<file path="config.mk">
export PLATFORM = ihp-sg13g2
export DESIGN_NAME = axi_4_slave_mem_datapath
export DESIGN_NICKNAME = d
export VERILOG_FILES = /design/src/rtl/axi_4_slave_mem_datapath_pkg.sv /design/src/rtl/axi_4_burst_addr_gen.sv /design/src/rtl/axi_4_slave_mem_datapath.sv
export VERILOG_INCLUDE_DIRS = /design/src /design/src/rtl
export SDC_FILE = /design/constraint.sdc
export NUM_CORES = 1
export LEC_CHECK = 0
export BUFFER_PORTS_ARGS = -buffer_cell sg13g2_buf_2
export CAP_MARGIN = 10
export CORE_UTILIZATION = 55
export CTS_CLUSTER_DIAMETER = 100
export DETAILED_ROUTE_END_ITERATION = 10
export PLACE_DENSITY = 0.91
export SLEW_MARGIN = 10
export SYNTH_ARGS = -nofsm -noshare
export SYNTH_HDL_FRONTEND = slang
export SYNTH_SLANG_ARGS = --single-unit
</file>
<file path="constraint.sdc">
create_clock -name clk -period 3.2 [get_ports clk]
set_input_delay 0.32 -clock clk [delete_from_list [all_inputs] [get_ports clk]]
set_output_delay 0.32 -clock clk [all_outputs]
set_load 0.01 [all_outputs]
</file>
<file path="src/rtl/axi_4_defs.svh">
// Shared encodings for the AXI4 slave memory datapath: FSM states, burst types, responses.
`ifndef AXI_4_DEFS_SVH
`define AXI_4_DEFS_SVH

typedef enum logic [2:0] {
    DP_IDLE,
    DP_RD_REQ,
    DP_RD_WAIT,
    DP_RD_HOLD,
    DP_WR_WAIT_CMD,
    DP_WR_REQ,
    DP_WR_WAIT,
    DP_WR_HOLD
} axi_4_dp_states_e;

localparam logic [1:0] BURST_FIXED = 2'b00;
localparam logic [1:0] BURST_INCR  = 2'b01;
localparam logic [1:0] BURST_WRAP  = 2'b10;

localparam logic [1:0] RESP_OKAY   = 2'b00;
localparam logic [1:0] RESP_SLVERR = 2'b10;

`endif

</file>
<file path="src/rtl/axi_4_slave_mem_datapath_pkg.sv">
// Package wrapper so the datapath files can import the shared AXI4 encodings.
package axi_4_slave_mem_datapath_pkg;
`include "axi_4_defs.svh"
endpackage

</file>
<file path="src/rtl/axi_4_burst_addr_gen.sv">
// Combinational next-beat address for FIXED, INCR and WRAP bursts (reserved behaves as INCR).
module axi_4_burst_addr_gen
    import axi_4_slave_mem_datapath_pkg::*;
#(
    parameter int ADDR_W = 32
) (
    input  logic [ADDR_W-1:0] addr,
    input  logic [2:0]        size,
    input  logic [7:0]        len,
    input  logic [1:0]        burst,
    output logic [ADDR_W-1:0] next_addr
);

    logic [ADDR_W-1:0] w_step;
    logic [ADDR_W-1:0] w_incr;
    logic [ADDR_W-1:0] w_wrap_mask;

    assign w_step      = ADDR_W'(1) << size;
    assign w_incr      = addr + w_step;
    // Wrap block is (len+1) beats of 2^size bytes, aligned to its own size.
    assign w_wrap_mask = ((ADDR_W'(len) + ADDR_W'(1)) << size) - ADDR_W'(1);

    always_comb begin
        next_addr = w_incr;
        case (burst)
            BURST_FIXED: next_addr = addr;
            BURST_WRAP:  next_addr = (addr & ~w_wrap_mask) | (w_incr & w_wrap_mask);
            default:     next_addr = w_incr;
        endcase
    end

endmodule

</file>
<file path="src/rtl/axi_4_slave_mem_datapath.sv">
// AXI4 slave datapath: sequences read/write burst beats onto a variable-latency memory
// port under beat-by-beat control from an external AXI channel controller.
module axi_4_slave_mem_datapath
    import axi_4_slave_mem_datapath_pkg::*;
#(
    parameter int ADDR_W    = 32,
    parameter int DATA_W    = 32,
    parameter int MEM_BYTES = 4096
) (
    input  logic                clk,
    input  logic                reset,
    input  logic                m_arvalid,
    input  logic                s_arready,
    input  logic                m_awvalid,
    input  logic                s_awready,
    input  logic                m_wvalid,
    input  logic                s_wready,
    input  logic [ADDR_W-1:0]   m_araddr,
    input  logic [ADDR_W-1:0]   m_awaddr,
    input  logic [7:0]          m_arlen,
    input  logic [7:0]          m_awlen,
    input  logic [2:0]          m_arsize,
    input  logic [2:0]          m_awsize,
    input  logic [1:0]          m_arburst,
    input  logic [1:0]          m_awburst,
    input  logic [DATA_W-1:0]   m_wdata,
    input  logic [DATA_W/8-1:0] m_wstrb,
    input  logic                m_wlast,
    input  logic                m_rready,
    input  logic                s_rvalid,
    input  logic                incre_counter,
    input  logic                store_data,
    output logic                data_fetched,
    output logic                data_stored,
    output logic                s_rlast,
    output logic                wlast_done,
    output logic [DATA_W-1:0]   s_rdata,
    output logic [1:0]          s_rresp,
    output logic [1:0]          s_bresp,
    output logic                mem_req,
    output logic                mem_we,
    output logic [ADDR_W-1:0]   mem_addr,
    output logic [DATA_W-1:0]   mem_wdata,
    output logic [DATA_W/8-1:0] mem_wstrb,
    input  logic [DATA_W-1:0]   mem_rdata,
    input  logic                mem_ack
);

    axi_4_dp_states_e    r_state, w_state_nxt;
    logic [ADDR_W-1:0]   r_addr;
    logic [7:0]          r_len;
    logic [2:0]          r_size;
    logic [1:0]          r_burst;
    logic [7:0]          r_beat_cnt;
    logic [DATA_W-1:0]   r_wdata;
    logic [DATA_W/8-1:0] r_wstrb;
    logic                r_wlast;
    logic [DATA_W-1:0]   r_rdata;
    logic [1:0]          r_rresp;
    logic [1:0]          r_bresp;

    logic [ADDR_W-1:0]   w_next_addr;
    logic                w_last_beat;
    logic                w_ar_load, w_aw_load, w_advance;
    logic                w_rd_capture, w_rd_err, w_wr_latch, w_wr_err;
    logic                w_unused;

    // Write-channel handshakes are owned by the controller; store_data is the data-valid command.
    assign w_unused = &{1'b0, m_wvalid, s_wready};

    function automatic logic f_out_of_range(input logic [ADDR_W-1:0] a);
        return a >= ADDR_W'(MEM_BYTES);
    endfunction

    axi_4_burst_addr_gen #(.ADDR_W(ADDR_W)) u_addr_gen (
        .addr      (r_addr),
        .size      (r_size),
        .len       (r_len),
        .burst     (r_burst),
        .next_addr (w_next_addr)
    );

    assign w_last_beat = (r_beat_cnt == r_len);

    always_ff @(posedge clk or negedge reset) begin
        if (!reset) r_state <= DP_IDLE;
        else        r_state <= w_state_nxt;
    end

    always_comb begin
        w_state_nxt  = r_state;
        w_ar_load    = 1'b0;
        w_aw_load    = 1'b0;
        w_advance    = 1'b0;
        w_rd_capture = 1'b0;
        w_rd_err     = 1'b0;
        w_wr_latch   = 1'b0;
        w_wr_err     = 1'b0;
        mem_req      = 1'b0;
        mem_we       = 1'b0;
        data_fetched = 1'b0;
        data_stored  = 1'b0;
        s_rlast      = 1'b0;
        wlast_done   = 1'b0;
        case (r_state)
            DP_IDLE: begin
                if (m_arvalid && s_arready) begin
                    w_ar_load   = 1'b1;
                    // Out-of-range beats skip the memory and land straight in HOLD.
                    w_rd_err    = f_out_of_range(m_araddr);
                    w_state_nxt = w_rd_err ? DP_RD_HOLD : DP_RD_REQ;
                end else if (m_awvalid && s_awready) begin
                    w_aw_load   = 1'b1;
                    w_state_nxt = DP_WR_WAIT_CMD;
                end
            end
            DP_RD_REQ: begin
                mem_req     = 1'b1;
                w_state_nxt = DP_RD_WAIT;
            end
            DP_RD_WAIT: begin
                if (mem_ack) begin
                    w_rd_capture = 1'b1;
                    w_state_nxt  = DP_RD_HOLD;
                end
            end
            DP_RD_HOLD: begin
                data_fetched = 1'b1;
                s_rlast      = w_last_beat;
                if (s_rvalid && m_rready && w_last_beat) begin
                    w_state_nxt = DP_IDLE;
                end else if (incre_counter && !w_last_beat) begin
                    w_advance   = 1'b1;
                    w_rd_err    = f_out_of_range(w_next_addr);
                    w_state_nxt = w_rd_err ? DP_RD_HOLD : DP_RD_REQ;
                end
            end
            DP_WR_WAIT_CMD: begin
                if (store_data) begin
                    w_wr_latch  = 1'b1;
                    w_wr_err    = f_out_of_range(r_addr);
                    w_state_nxt = w_wr_err ? DP_WR_HOLD : DP_WR_REQ;
                end
            end
            DP_WR_REQ: begin
                mem_req     = 1'b1;
                mem_we      = 1'b1;
                w_state_nxt = DP_WR_WAIT;
            end
            DP_WR_WAIT: begin
                if (mem_ack) w_state_nxt = DP_WR_HOLD;
            end
            DP_WR_HOLD: begin
                data_stored = 1'b1;
                wlast_done  = r_wlast;
                if (incre_counter && !w_last_beat && !r_wlast) begin
                    w_advance   = 1'b1;
                    w_state_nxt = DP_WR_WAIT_CMD;
                end else if (r_wlast && !incre_counter && !store_data) begin
                    w_state_nxt = DP_IDLE;
                end
            end
            default: w_state_nxt = DP_IDLE;
        endcase
    end

    always_ff @(posedge clk or negedge reset) begin
        if (!reset) begin
            r_addr     <= '0;
            r_len      <= '0;
            r_size     <= '0;
            r_burst    <= '0;
            r_beat_cnt <= '0;
            r_wdata    <= '0;
            r_wstrb    <= '0;
            r_wlast    <= 1'b0;
            r_rdata    <= '0;
            r_rresp    <= RESP_OKAY;
            r_bresp    <= RESP_OKAY;
        end else begin
            if (w_ar_load) begin
                r_addr     <= m_araddr;
                r_len      <= m_arlen;
                r_size     <= m_arsize;
                r_burst    <= m_arburst;
                r_beat_cnt <= '0;
                r_rresp    <= RESP_OKAY;
            end else if (w_aw_load) begin
                r_addr     <= m_awaddr;
                r_len      <= m_awlen;
                r_size     <= m_awsize;
                r_burst    <= m_awburst;
                r_beat_cnt <= '0;
                r_bresp    <= RESP_OKAY;
            end
            if (w_advance) begin
                r_addr     <= w_next_addr;
                r_beat_cnt <= r_beat_cnt + 8'd1;
            end
            if (w_rd_capture) begin
                r_rdata <= mem_rdata;
                r_rresp <= RESP_OKAY;
            end
            if (w_rd_err) begin
                r_rdata <= '0;
                r_rresp <= RESP_SLVERR;
            end
            if (w_wr_latch) begin
                r_wdata <= m_wdata;
                r_wstrb <= m_wstrb;
                r_wlast <= m_wlast;
            end
            // Write error is sticky for the whole burst.
            if (w_wr_err) r_bresp <= RESP_SLVERR;
        end
    end

    assign s_rdata   = r_rdata;
    assign s_rresp   = r_rresp;
    assign s_bresp   = r_bresp;
    assign mem_addr  = r_addr;
    assign mem_wdata = r_wdata;
    assign mem_wstrb = r_wstrb;

endmodule

</file>
# Word-level counts from Yosys, hierarchy flattened
# Index checks and enable logic that the tools add are counted.
[totals]
input_bits = 172
output_inout_bits = 110
word_cells = 122
ff_bits = 129
[op_classes]
bitwise = 4
mux = 59
reduce_logical = 22
shift = 2
addsub = 4
order_cmp = 3
eq_ne = 16
[op_table]
columns = ["op", "n"]
rows = [
  ["2-to-1 mux 32 bit", 5],
  [">= comparator 32 x 13 -> 1 bit (second input constant)", 3],
  ["bitwise AND 32 bit", 2],
  ["one-hot mux 32 bit (2 select lines)", 1],
  ["2-to-1 mux 8 bit", 5],
  ["2-to-1 mux 3 bit", 11],
  ["adder 32 bit", 1],
  ["inverter 32 bit", 1],
  ["bitwise OR 32 bit", 1],
  ["<< shifter 1 x 3 -> 32 bit (first input constant)", 1],
  ["<< shifter 32 x 3 -> 32 bit", 1],
  ["subtractor 32 x 1 -> 32 bit (second input constant)", 1],
  ["one-hot mux 3 bit (8 select lines)", 1],
  ["2-to-1 mux 1 bit", 23],
  ["2-to-1 mux 2 bit", 11],
  ["== test 3 bit (second input constant)", 4],
  ["adder 8 x 1 -> 9 bit (second input constant)", 1],
  ["inequality test 3 bit (second input constant)", 3],
  ["adder 8 x 1 -> 8 bit (second input constant)", 1],
  ["== test 8 bit", 1],
  ["logical AND 1 bit", 8],
  ["== test 3 x 2 -> 1 bit (second input constant)", 2],
  ["inequality test 2 bit (second input constant)", 3],
  ["AND reduction 6 bit", 1],
  ["11 further kinds", 18],
]

# Depth between registers and ports, before layout
# Gate-level depths: netlist (run 1).
[logic_depth]
word_depth = 12
mapped_depth = 16
ltp_nobuf = 10

# Hierarchy
# Synthesis (run 1) repeated with hierarchy kept, for this count alone.
[unflattened]
cells_unflattened = 971
hier_area_um2 = 14543.1
[modules_own_cells]
columns = ["module", "instances", "area_each_um2", "cells_each", "seq_area_each_um2"]
rows = [
  ["axi_4_slave_mem_datapath", 1, 11192.3, 630, 6221.6],
  ["axi_4_burst_addr_gen", 1, 3350.8, 341, 0.0],
]

# Worst setup path after synthesis (run 1)
# Ideal clock, no wire load.
[synth_timing]
path_kind = "flip-flop to flip-flop"
startpoint = "register r_len[0]"
endpoint = "register r_rdata[21] (netlist: s_rdata[21])"
period_less_slack_ns = 2.196
path_stages_with_launch = 14
t_required_ns = 3.067
setup_ns = 0.133
setup_slack_ns = 1.004
t_arrival_ns = 2.063
n_path_buf = 3
path_cell_list = "dfrbpq_1 -> buf_8 -> and4_1 -> buf_4 -> mux2_2 -> and3_1 -> or4_1 -> a221oi_1 -> nand3_1 -> or4_1 -> and4_2 -> a21oi_2 -> buf_8 -> nor4_2"
[synth_via]
elab_chain_len = 12
elab_cells_between_ends = 18
cone_classes = "2 x add/sub; 1 x order compare; 1 x eq/ne; 1 x shift; 5 x mux; 4 x bitwise; 4 x reduce/logical"
[synth_lines]
columns = ["item", "line_no", "text"]
rows = [
  ["start: declaration", "axi_4_slave_mem_datapath.sv:51", "logic [7:0] r_len;"],
  ["start signal: assignment", "axi_4_slave_mem_datapath.sv:183", "r_len <= m_arlen;"],
  ["start signal: assignment", "axi_4_slave_mem_datapath.sv:190", "r_len <= m_awlen;"],
  ["adder 8 x 1 -> 9 bit", "axi_4_burst_addr_gen.sv:21", "assign w_wrap_mask = ((ADDR_W'(len) + ADDR_W'(1)) << size) - ADDR_W'(1);"],
  ["<< shifter 32 x 3 -> 32 bit", "axi_4_burst_addr_gen.sv:21", ""],
  ["subtractor 32 x 1 -> 32 bit", "axi_4_burst_addr_gen.sv:21", ""],
  ["inverter 32 bit", "axi_4_burst_addr_gen.sv:27", "BURST_WRAP: next_addr = (addr & ~w_wrap_mask) | (w_incr & w_wrap_mask);"],
  ["bitwise AND 32 bit", "axi_4_burst_addr_gen.sv:27", ""],
  ["bitwise OR 32 bit", "axi_4_burst_addr_gen.sv:27", ""],
  ["one-hot mux 32 bit (2 select lines)", "axi_4_burst_addr_gen.sv:25", "case (burst)"],
  [">= comparator 32 x 13 -> 1 bit", "axi_4_slave_mem_datapath.sv:72", "return a >= ADDR_W'(MEM_BYTES);"],
  ["2-to-1 mux 1 bit", "axi_4_slave_mem_datapath.sv:132", "end else if (incre_counter && !w_last_beat) begin"],
  ["2-to-1 mux 1 bit *", "axi_4_slave_mem_datapath.sv:130", "if (s_rvalid && m_rready && w_last_beat) begin"],
  ["one-hot mux 1 bit (2 select lines) *", "axi_4_slave_mem_datapath.sv:105", "case (r_state)"],
  ["2-to-1 mux 32 bit / nonzero test 2 bit (equally long branches)", "n/a", ""],
  ["end signal: assignment", "axi_4_slave_mem_datapath.sv:201", "r_rdata <= mem_rdata;"],
  ["end: declaration", "axi_4_slave_mem_datapath.sv:58", "logic [DATA_W-1:0] r_rdata;"],
]
# Mark *: on every way between the ends. The rest lies on a longest branch, timed or not.
# A chain may end at the register's enable or synchronous reset.

# Worst setup path after layout (run 1)
[layout_timing]
startpoint = "register r_len[2]"
endpoint = "register r_rdata[11] (netlist: s_rdata[11])"
# The elaborated chain is that of the path after synthesis.

==> qor.yml, run 1 <==
dr.pass1.iters: 5
grt_pass1_wl_mm: 66.0
wl_mm: 43.8
antennaDiodeCount: 0
crit_chain: "buf_1 -> nand3_1 -> mux2_2 -> and2_1 -> a221oi_1 -> and4_1 -> nand3_1 -> or4_1 -> and4_2 -> a21oi_2 -> buf_2 -> buf_2 -> nor4_2"
worst_ep_required_time_ns: 3.44
grt_pass1_vias: 9394
synth_top_area_cell: "dfrbpq_1"
power.total_uw: 9160
gp_congestion: 0.595
hold_path_class: "in -> reg"
grt.overflow.total: 0
violations: "fanout limit"
row_count: 45
p_leak_uw: 0.733
instances_no_fill: 1442
crit_fanout: 8
cp-start-kind: "flip-flop"
ys_warn_count: 1
final_layout_size_suffix_gt1_share_pct: 26.1
clk_root_buffer_cell: "buf_8"
core_sq_um: 29100
ys_seq_area_share_pct: 38.4
clock_sinks: 127
route.metal3.wl_mm: 19.5
ctsResizeCount: 0
finalCriticalPeriod_ns: 2.92
finalCoreUtilization_pct: 68.5
start_util_pct: 55.6
grt_max_degree: 17
synth_top_area_share_pct: 38.4
postCtsHoldBufs: 0
die-area_sq_um: 42700
num-nets-final: 1615
slowest_delay_ns: 0.34
num_vias: 9714
maxCapViolations: 0
wire_per_inst_um: 30.4
grt_setup_unrepaired: "false"
metal2_length_mm: 21.4
metal4_length_mm: 2.79
criticalPathCategory: "reg -> reg"
crit_path_top_delay_cell: "and4_1"
avgSynthCellArea_sq_um: 14.6
track_usage_pct: 13.4
post_cts.repair.setup_buffers: 0
fillerInstances: 1326
die_x_um: 207
drv_fanout: 1
synth_ff_type: "dfrbpq_1"
first_iter_violations: 818
hold_viol_final: 0
synthesis.area_sq_um: 16200
clkTransAtPathRegs_ns: 0.02
max-vdd-ir-drop_v: 0.00727
cts-buffers-inserted: 49
antenna_found_initial: 0
die_y_um: 207
period_share_pct: 91.1
fmax_mhz: 343
synth_area_leaders: "dfrbpq_1 (38%), o21ai_1 (6.5%), a21oi_1 (6.3%)"
clk_latency_ns: 0.38
placed_cells: 1392
setup_ws_ns: 0.283
antenna_left: 0
final.setup.tns_ns: 0
ys_ff_latch: 127
setup_viol: 0
dp_hpwl_mm: 33.2
cp-end-kind: "flip-flop"
drv_slew: 0
ys_types: 40
cts_max_level: 5
io_pins: 282
nWellTaps: 0
yosysMostFrequentCell: "dfrbpq_1"
tightest_slew_ns: 0.427
io_buffers: 277
fin_worst_skew_ns: 0.0161
place_ws_ns: 0.424
ys_top_cells_by_count: "dfrbpq_1 (127), o21ai_1 (116), a21oi_1 (112), nor2_1 (103), nand2_1 (82)"
avgViaCountPerCell: 6.74
cts_tree: "done"
crit_arrival_ns: 3.15
clockBufferDepth: 3
areaGrowthSynthToFinish_pct: 23.1
netlist_instances: 1113
drc_errors: 0
status: "finished with violations"
power_density_nw_per_um2: 459
relSlewSlack_pct: 83.0
cells by family after synthesis:
logic type,count (synthesis),synth area share [%]
buffers and inverters,183,9.27
multiplexers,57,6.40
other,1,0.0448
flip-flops,127,38.4
AND/OR/NAND/NOR,440,26.8
AO/OA/AOI/OAI,282,17.1
XOR/XNOR,23,2.06
critical path: cells and delay by family, from the launching register on:
kind / cells / cell delay, ns
flip-flops: 1 / 0.24
buffers and inverters: 3 / 0.56
AND/OR/NAND/NOR: 7 / 1.32
AO/OA/AOI/OAI: 2 / 0.43
multiplexers: 1 / 0.22
metal layers:
layer | GRT usage (%) | share of wire, % | vias up
Metal2 | 33.4 | 49 | 4564
Metal4 | 0.604 | 6.4 | 5
Metal1 | - | - | 4644
Metal5 | 0 | 0.021 | -
Metal3 | 20.8 | 45 | 501
sequential cells by signal (all words and copies together), names as in the netlist, 3 cells and up:
register and count:
mem_wstrb 4, mem_addr 32, mem_wdata 32, r_state 3, s_rdata 32, r_size 3
r_len 8, r_beat_cnt 8
cell type report:
cell class / count / area (sq um) / share of cell area [%]
clock buffers: 49 / 1500 / 7.53
clock inverters: 1 / 5.44 / 0.0273
inverters: 68 / 372 / 1.86
multi-input cells: 802 / 8480 / 42.5
flip-flops and latches: 127 / 6220 / 31.2
tie cells: 2 / 14.5 / 0.0727
repair buffers: 393 / 3360 / 16.8
worst paths after layout:
check                         startpoint            end  slack [ns]  cells past startpoint
setup / recovery                r_len[2]    s_rdata[11]        0.28                     13
hold / removal                m_arlen[2]       r_len[2]        0.12                      3
setup reg to reg                r_len[2]    s_rdata[11]        0.28                     13
hold reg to reg            mem_wdata[29]  mem_wdata[29]        0.31                      1
max in group asynchronous          reset  mem_wdata[13]        2.05                      5
min in group asynchronous          reset    mem_addr[7]        0.19                      1
power breakdown:
part	internal (uW)	switching (uW)
combinational	1430	2050
clock	1480	627
sequential	3120	442
cell usage in the layout, fill, tap and decap left out, types with 14 or more instances in the layout:
cell type,netlist,final
nand4_1,22,22
xnor2_1,17,17
dfrbpq_1,127,127
nor2_1,103,103
buf_16,0,16
nor4_1,23,23
buf_2,22,282
nand2b_1,25,25
nor4_2,30,30
o21ai_1,116,116
and3_1,15,15
nor3_1,22,22
inv_1,67,68
a22oi_1,15,15
a21oi_1,112,112
nand2_1,82,82
a221oi_1,22,22
nand3_1,32,32
buf_8,13,33
mux2_1,55,55
a21o_1,14,14
buf_1,74,111
and2_1,27,27
stage by stage:
stage / hold slack, ns / instance area [sq um]
finish: 0.119 / 20000
global route: 0.0812 / 20000
CTS: 0.106 / 20000
detailed placement: 0.301 / 18500
global placement: 0.305 / 18500
floorplan: 0.283 / 16200
Note: power is estimated with default switching activity, not from simulation.
==> inputs of run 2 (changes only) <==
- clock period: 3.2 -> 2.95 ns (I/O delays scaled with it)
==> qor.yml, run 2 (synthesis gave the netlist of run 1 again) <==
clock_sinks: 127  # unchanged
fillerInstances: 1290  # -2.7%
grt_max_degree: 17  # unchanged
num_vias: 9905  # +2.0%
place_ws_ns: 0.240  # -0.184 ns
drv_slew: 0  # unchanged
nWellTaps: 0  # unchanged
cp-end-kind: "flip-flop"
cts_tree: "done"
final_layout_size_suffix_gt1_share_pct: 26.0  # -0.078 points
power.total_uw: 10000  # +9.4%
wire_per_inst_um: 31.0  # +2.0%
crit_fanout: 8  # unchanged
finalCriticalPeriod_ns: 2.82  # -0.0919 ns
worst_ep_required_time_ns: 3.16  # -0.28 ns
io_buffers: 277  # unchanged
cts-buffers-inserted: 49  # unchanged
areaGrowthSynthToFinish_pct: 23.8
track_usage_pct: 13.7  # +0.30 points
instances_no_fill: 1454  # +0.83%
fin_worst_skew_ns: 0.00980  # -0.00629 ns
violations: "fanout limit"
setup_viol: 0  # unchanged
start_util_pct: 55.6  # unchanged
crit_arrival_ns: 3.03  # -0.12 ns
fmax_mhz: 354  # +3.3%
grt_pass1_wl_mm: 67.4  # +2.0%
die_y_um: 207  # unchanged
maxCapViolations: 0  # unchanged
final_common_cell: "buf_2"
crit_top_cell: "buf_1"
tightest_slew_ns: 0.496  # +0.0693 ns
dr.pass1.iters: 5  # unchanged
clk_root_buffer_cell: "buf_8"
grt.overflow.total: 0  # unchanged
clockBufferDepth: 3  # unchanged
cts_max_level: 5  # unchanged
die-area_sq_um: 42700  # unchanged
final.setup.tns_ns: 0  # unchanged
core_sq_um: 29100  # unchanged
setup_ws_ns: 0.125  # -0.158 ns
power_density_nw_per_um2: 499  # +8.8%
relSlewSlack_pct: 80.2  # -2.8 points
antenna_found_initial: 0  # unchanged
avgViaCountPerCell: 6.81  # +1.1%
first_iter_violations: 789  # -3.5%
row_count: 45  # unchanged
max-vdd-ir-drop_v: 0.00789  # +8.7%
hold_path_class: "in -> reg"
gp_congestion: 0.592  # -0.49%
period_share_pct: 95.8  # +4.6 points
die_x_um: 207  # unchanged
drv_fanout: 1  # unchanged
clkTransAtPathRegs_ns: 0.03  # about the same
slowest_delay_ns: 0.31  # -0.03 ns
mostFrequentLayoutCells: "buf_2 (281), dfrbpq_1 (127), buf_1 (123)"
wl_mm: 45.0  # +2.8%
dp_hpwl_mm: 34.3  # +3.1%
status: "finished with violations"
cp-start-kind: "flip-flop"
io_pins: 282  # unchanged
num-nets-final: 1627  # +0.74%
finalCoreUtilization_pct: 68.8  # +0.35 points
clk_latency_ns: 0.37  # about the same
criticalPathCategory: "reg -> reg"
drc_errors: 0  # unchanged
grt_pass1_vias: 9513  # +1.3%
p_leak_uw: 0.735  # +0.33%
hold_viol_final: 0  # unchanged
placed_cells: 1398  # +0.43%
antennaDiodeCount: 0  # unchanged
crit_chain: "buf_1 -> buf_1 -> o21ai_1 -> o21ai_1 -> a221oi_1 -> o21ai_1 -> and4_2 -> and2_1 -> a22oi_1 -> nor3_2 -> nor2_2 -> buf_1 -> buf_1 -> nor4_2"
crit_path_top_delay_cell: "and4_2"
antenna_left: 0  # unchanged
-- run 2: power breakdown --
group	switching [uW]	total (uW)	internal [uW]
Combinational	2270	3870	1600
Clock	679	2290	1610
Sequential	472	3860	3390
Total	3420	10000	6600
-- run 2: per-layer routing --
metal   GRT usage [%]  share of wire (%)  wire (um)
Metal2           34.0                 48      21600
Metal3           20.9                 44      19600
Metal4           1.18                8.3       3740
Metal5              0               0.22        100
-- run 2: cell type report --
cell class | instances | area (sq um) | area share (%)
clock buffers | 49 | 1500 | 7.50
clock inverters | 1 | 5.44 | 0.0271
inverters | 68 | 372 | 1.85
multi-input cells | 802 | 8490 | 42.3
flip-flops and latches | 127 | 6220 | 31.0
tie cells | 2 | 14.5 | 0.0723
repair buffers | 405 | 3460 | 17.2
-- run 2: path summary, 6_finish.rpt --
kind | from | to | slack, ns | cells past startpoint
hold reg to reg | r_beat_cnt[7] | r_beat_cnt[7] | 0.31 | 1
hold / removal | m_arlen[3] | r_len[3] | 0.09 | 3
max in group asynchronous | reset | mem_wdata[4] | 1.91 | 4
setup / recovery | r_size[0] | s_rdata[27] | 0.13 | 14
min in group asynchronous | reset | mem_addr[12] | 0.22 | 1
setup reg to reg | r_size[0] | s_rdata[27] | 0.13 | 14
-- run 2: repair_timing --
action,4_1_cts,5_1_grt
hold buffers,0,0
setup endpoints to repair,0,27
setup buffers,0,6
resized for setup,0,2
-- run 2: through the flow --
step	hold slack (ns)	area, sq um
after CTS	0.0659	20000
after global routing	0.0613	20100
after detailed placement	0.306	18500
after floorplan	0.283	16200
after global placement	0.305	18500
final	0.0890	20100
-- run 2: critical path, delay by kind of cell (launching register included) --
family | cells | cell delay (ns)
AO/OA/AOI/OAI | 5 | 0.81
flip-flops | 1 | 0.22
buffers and inverters | 4 | 0.63
AND/OR/NAND/NOR | 5 | 1.01
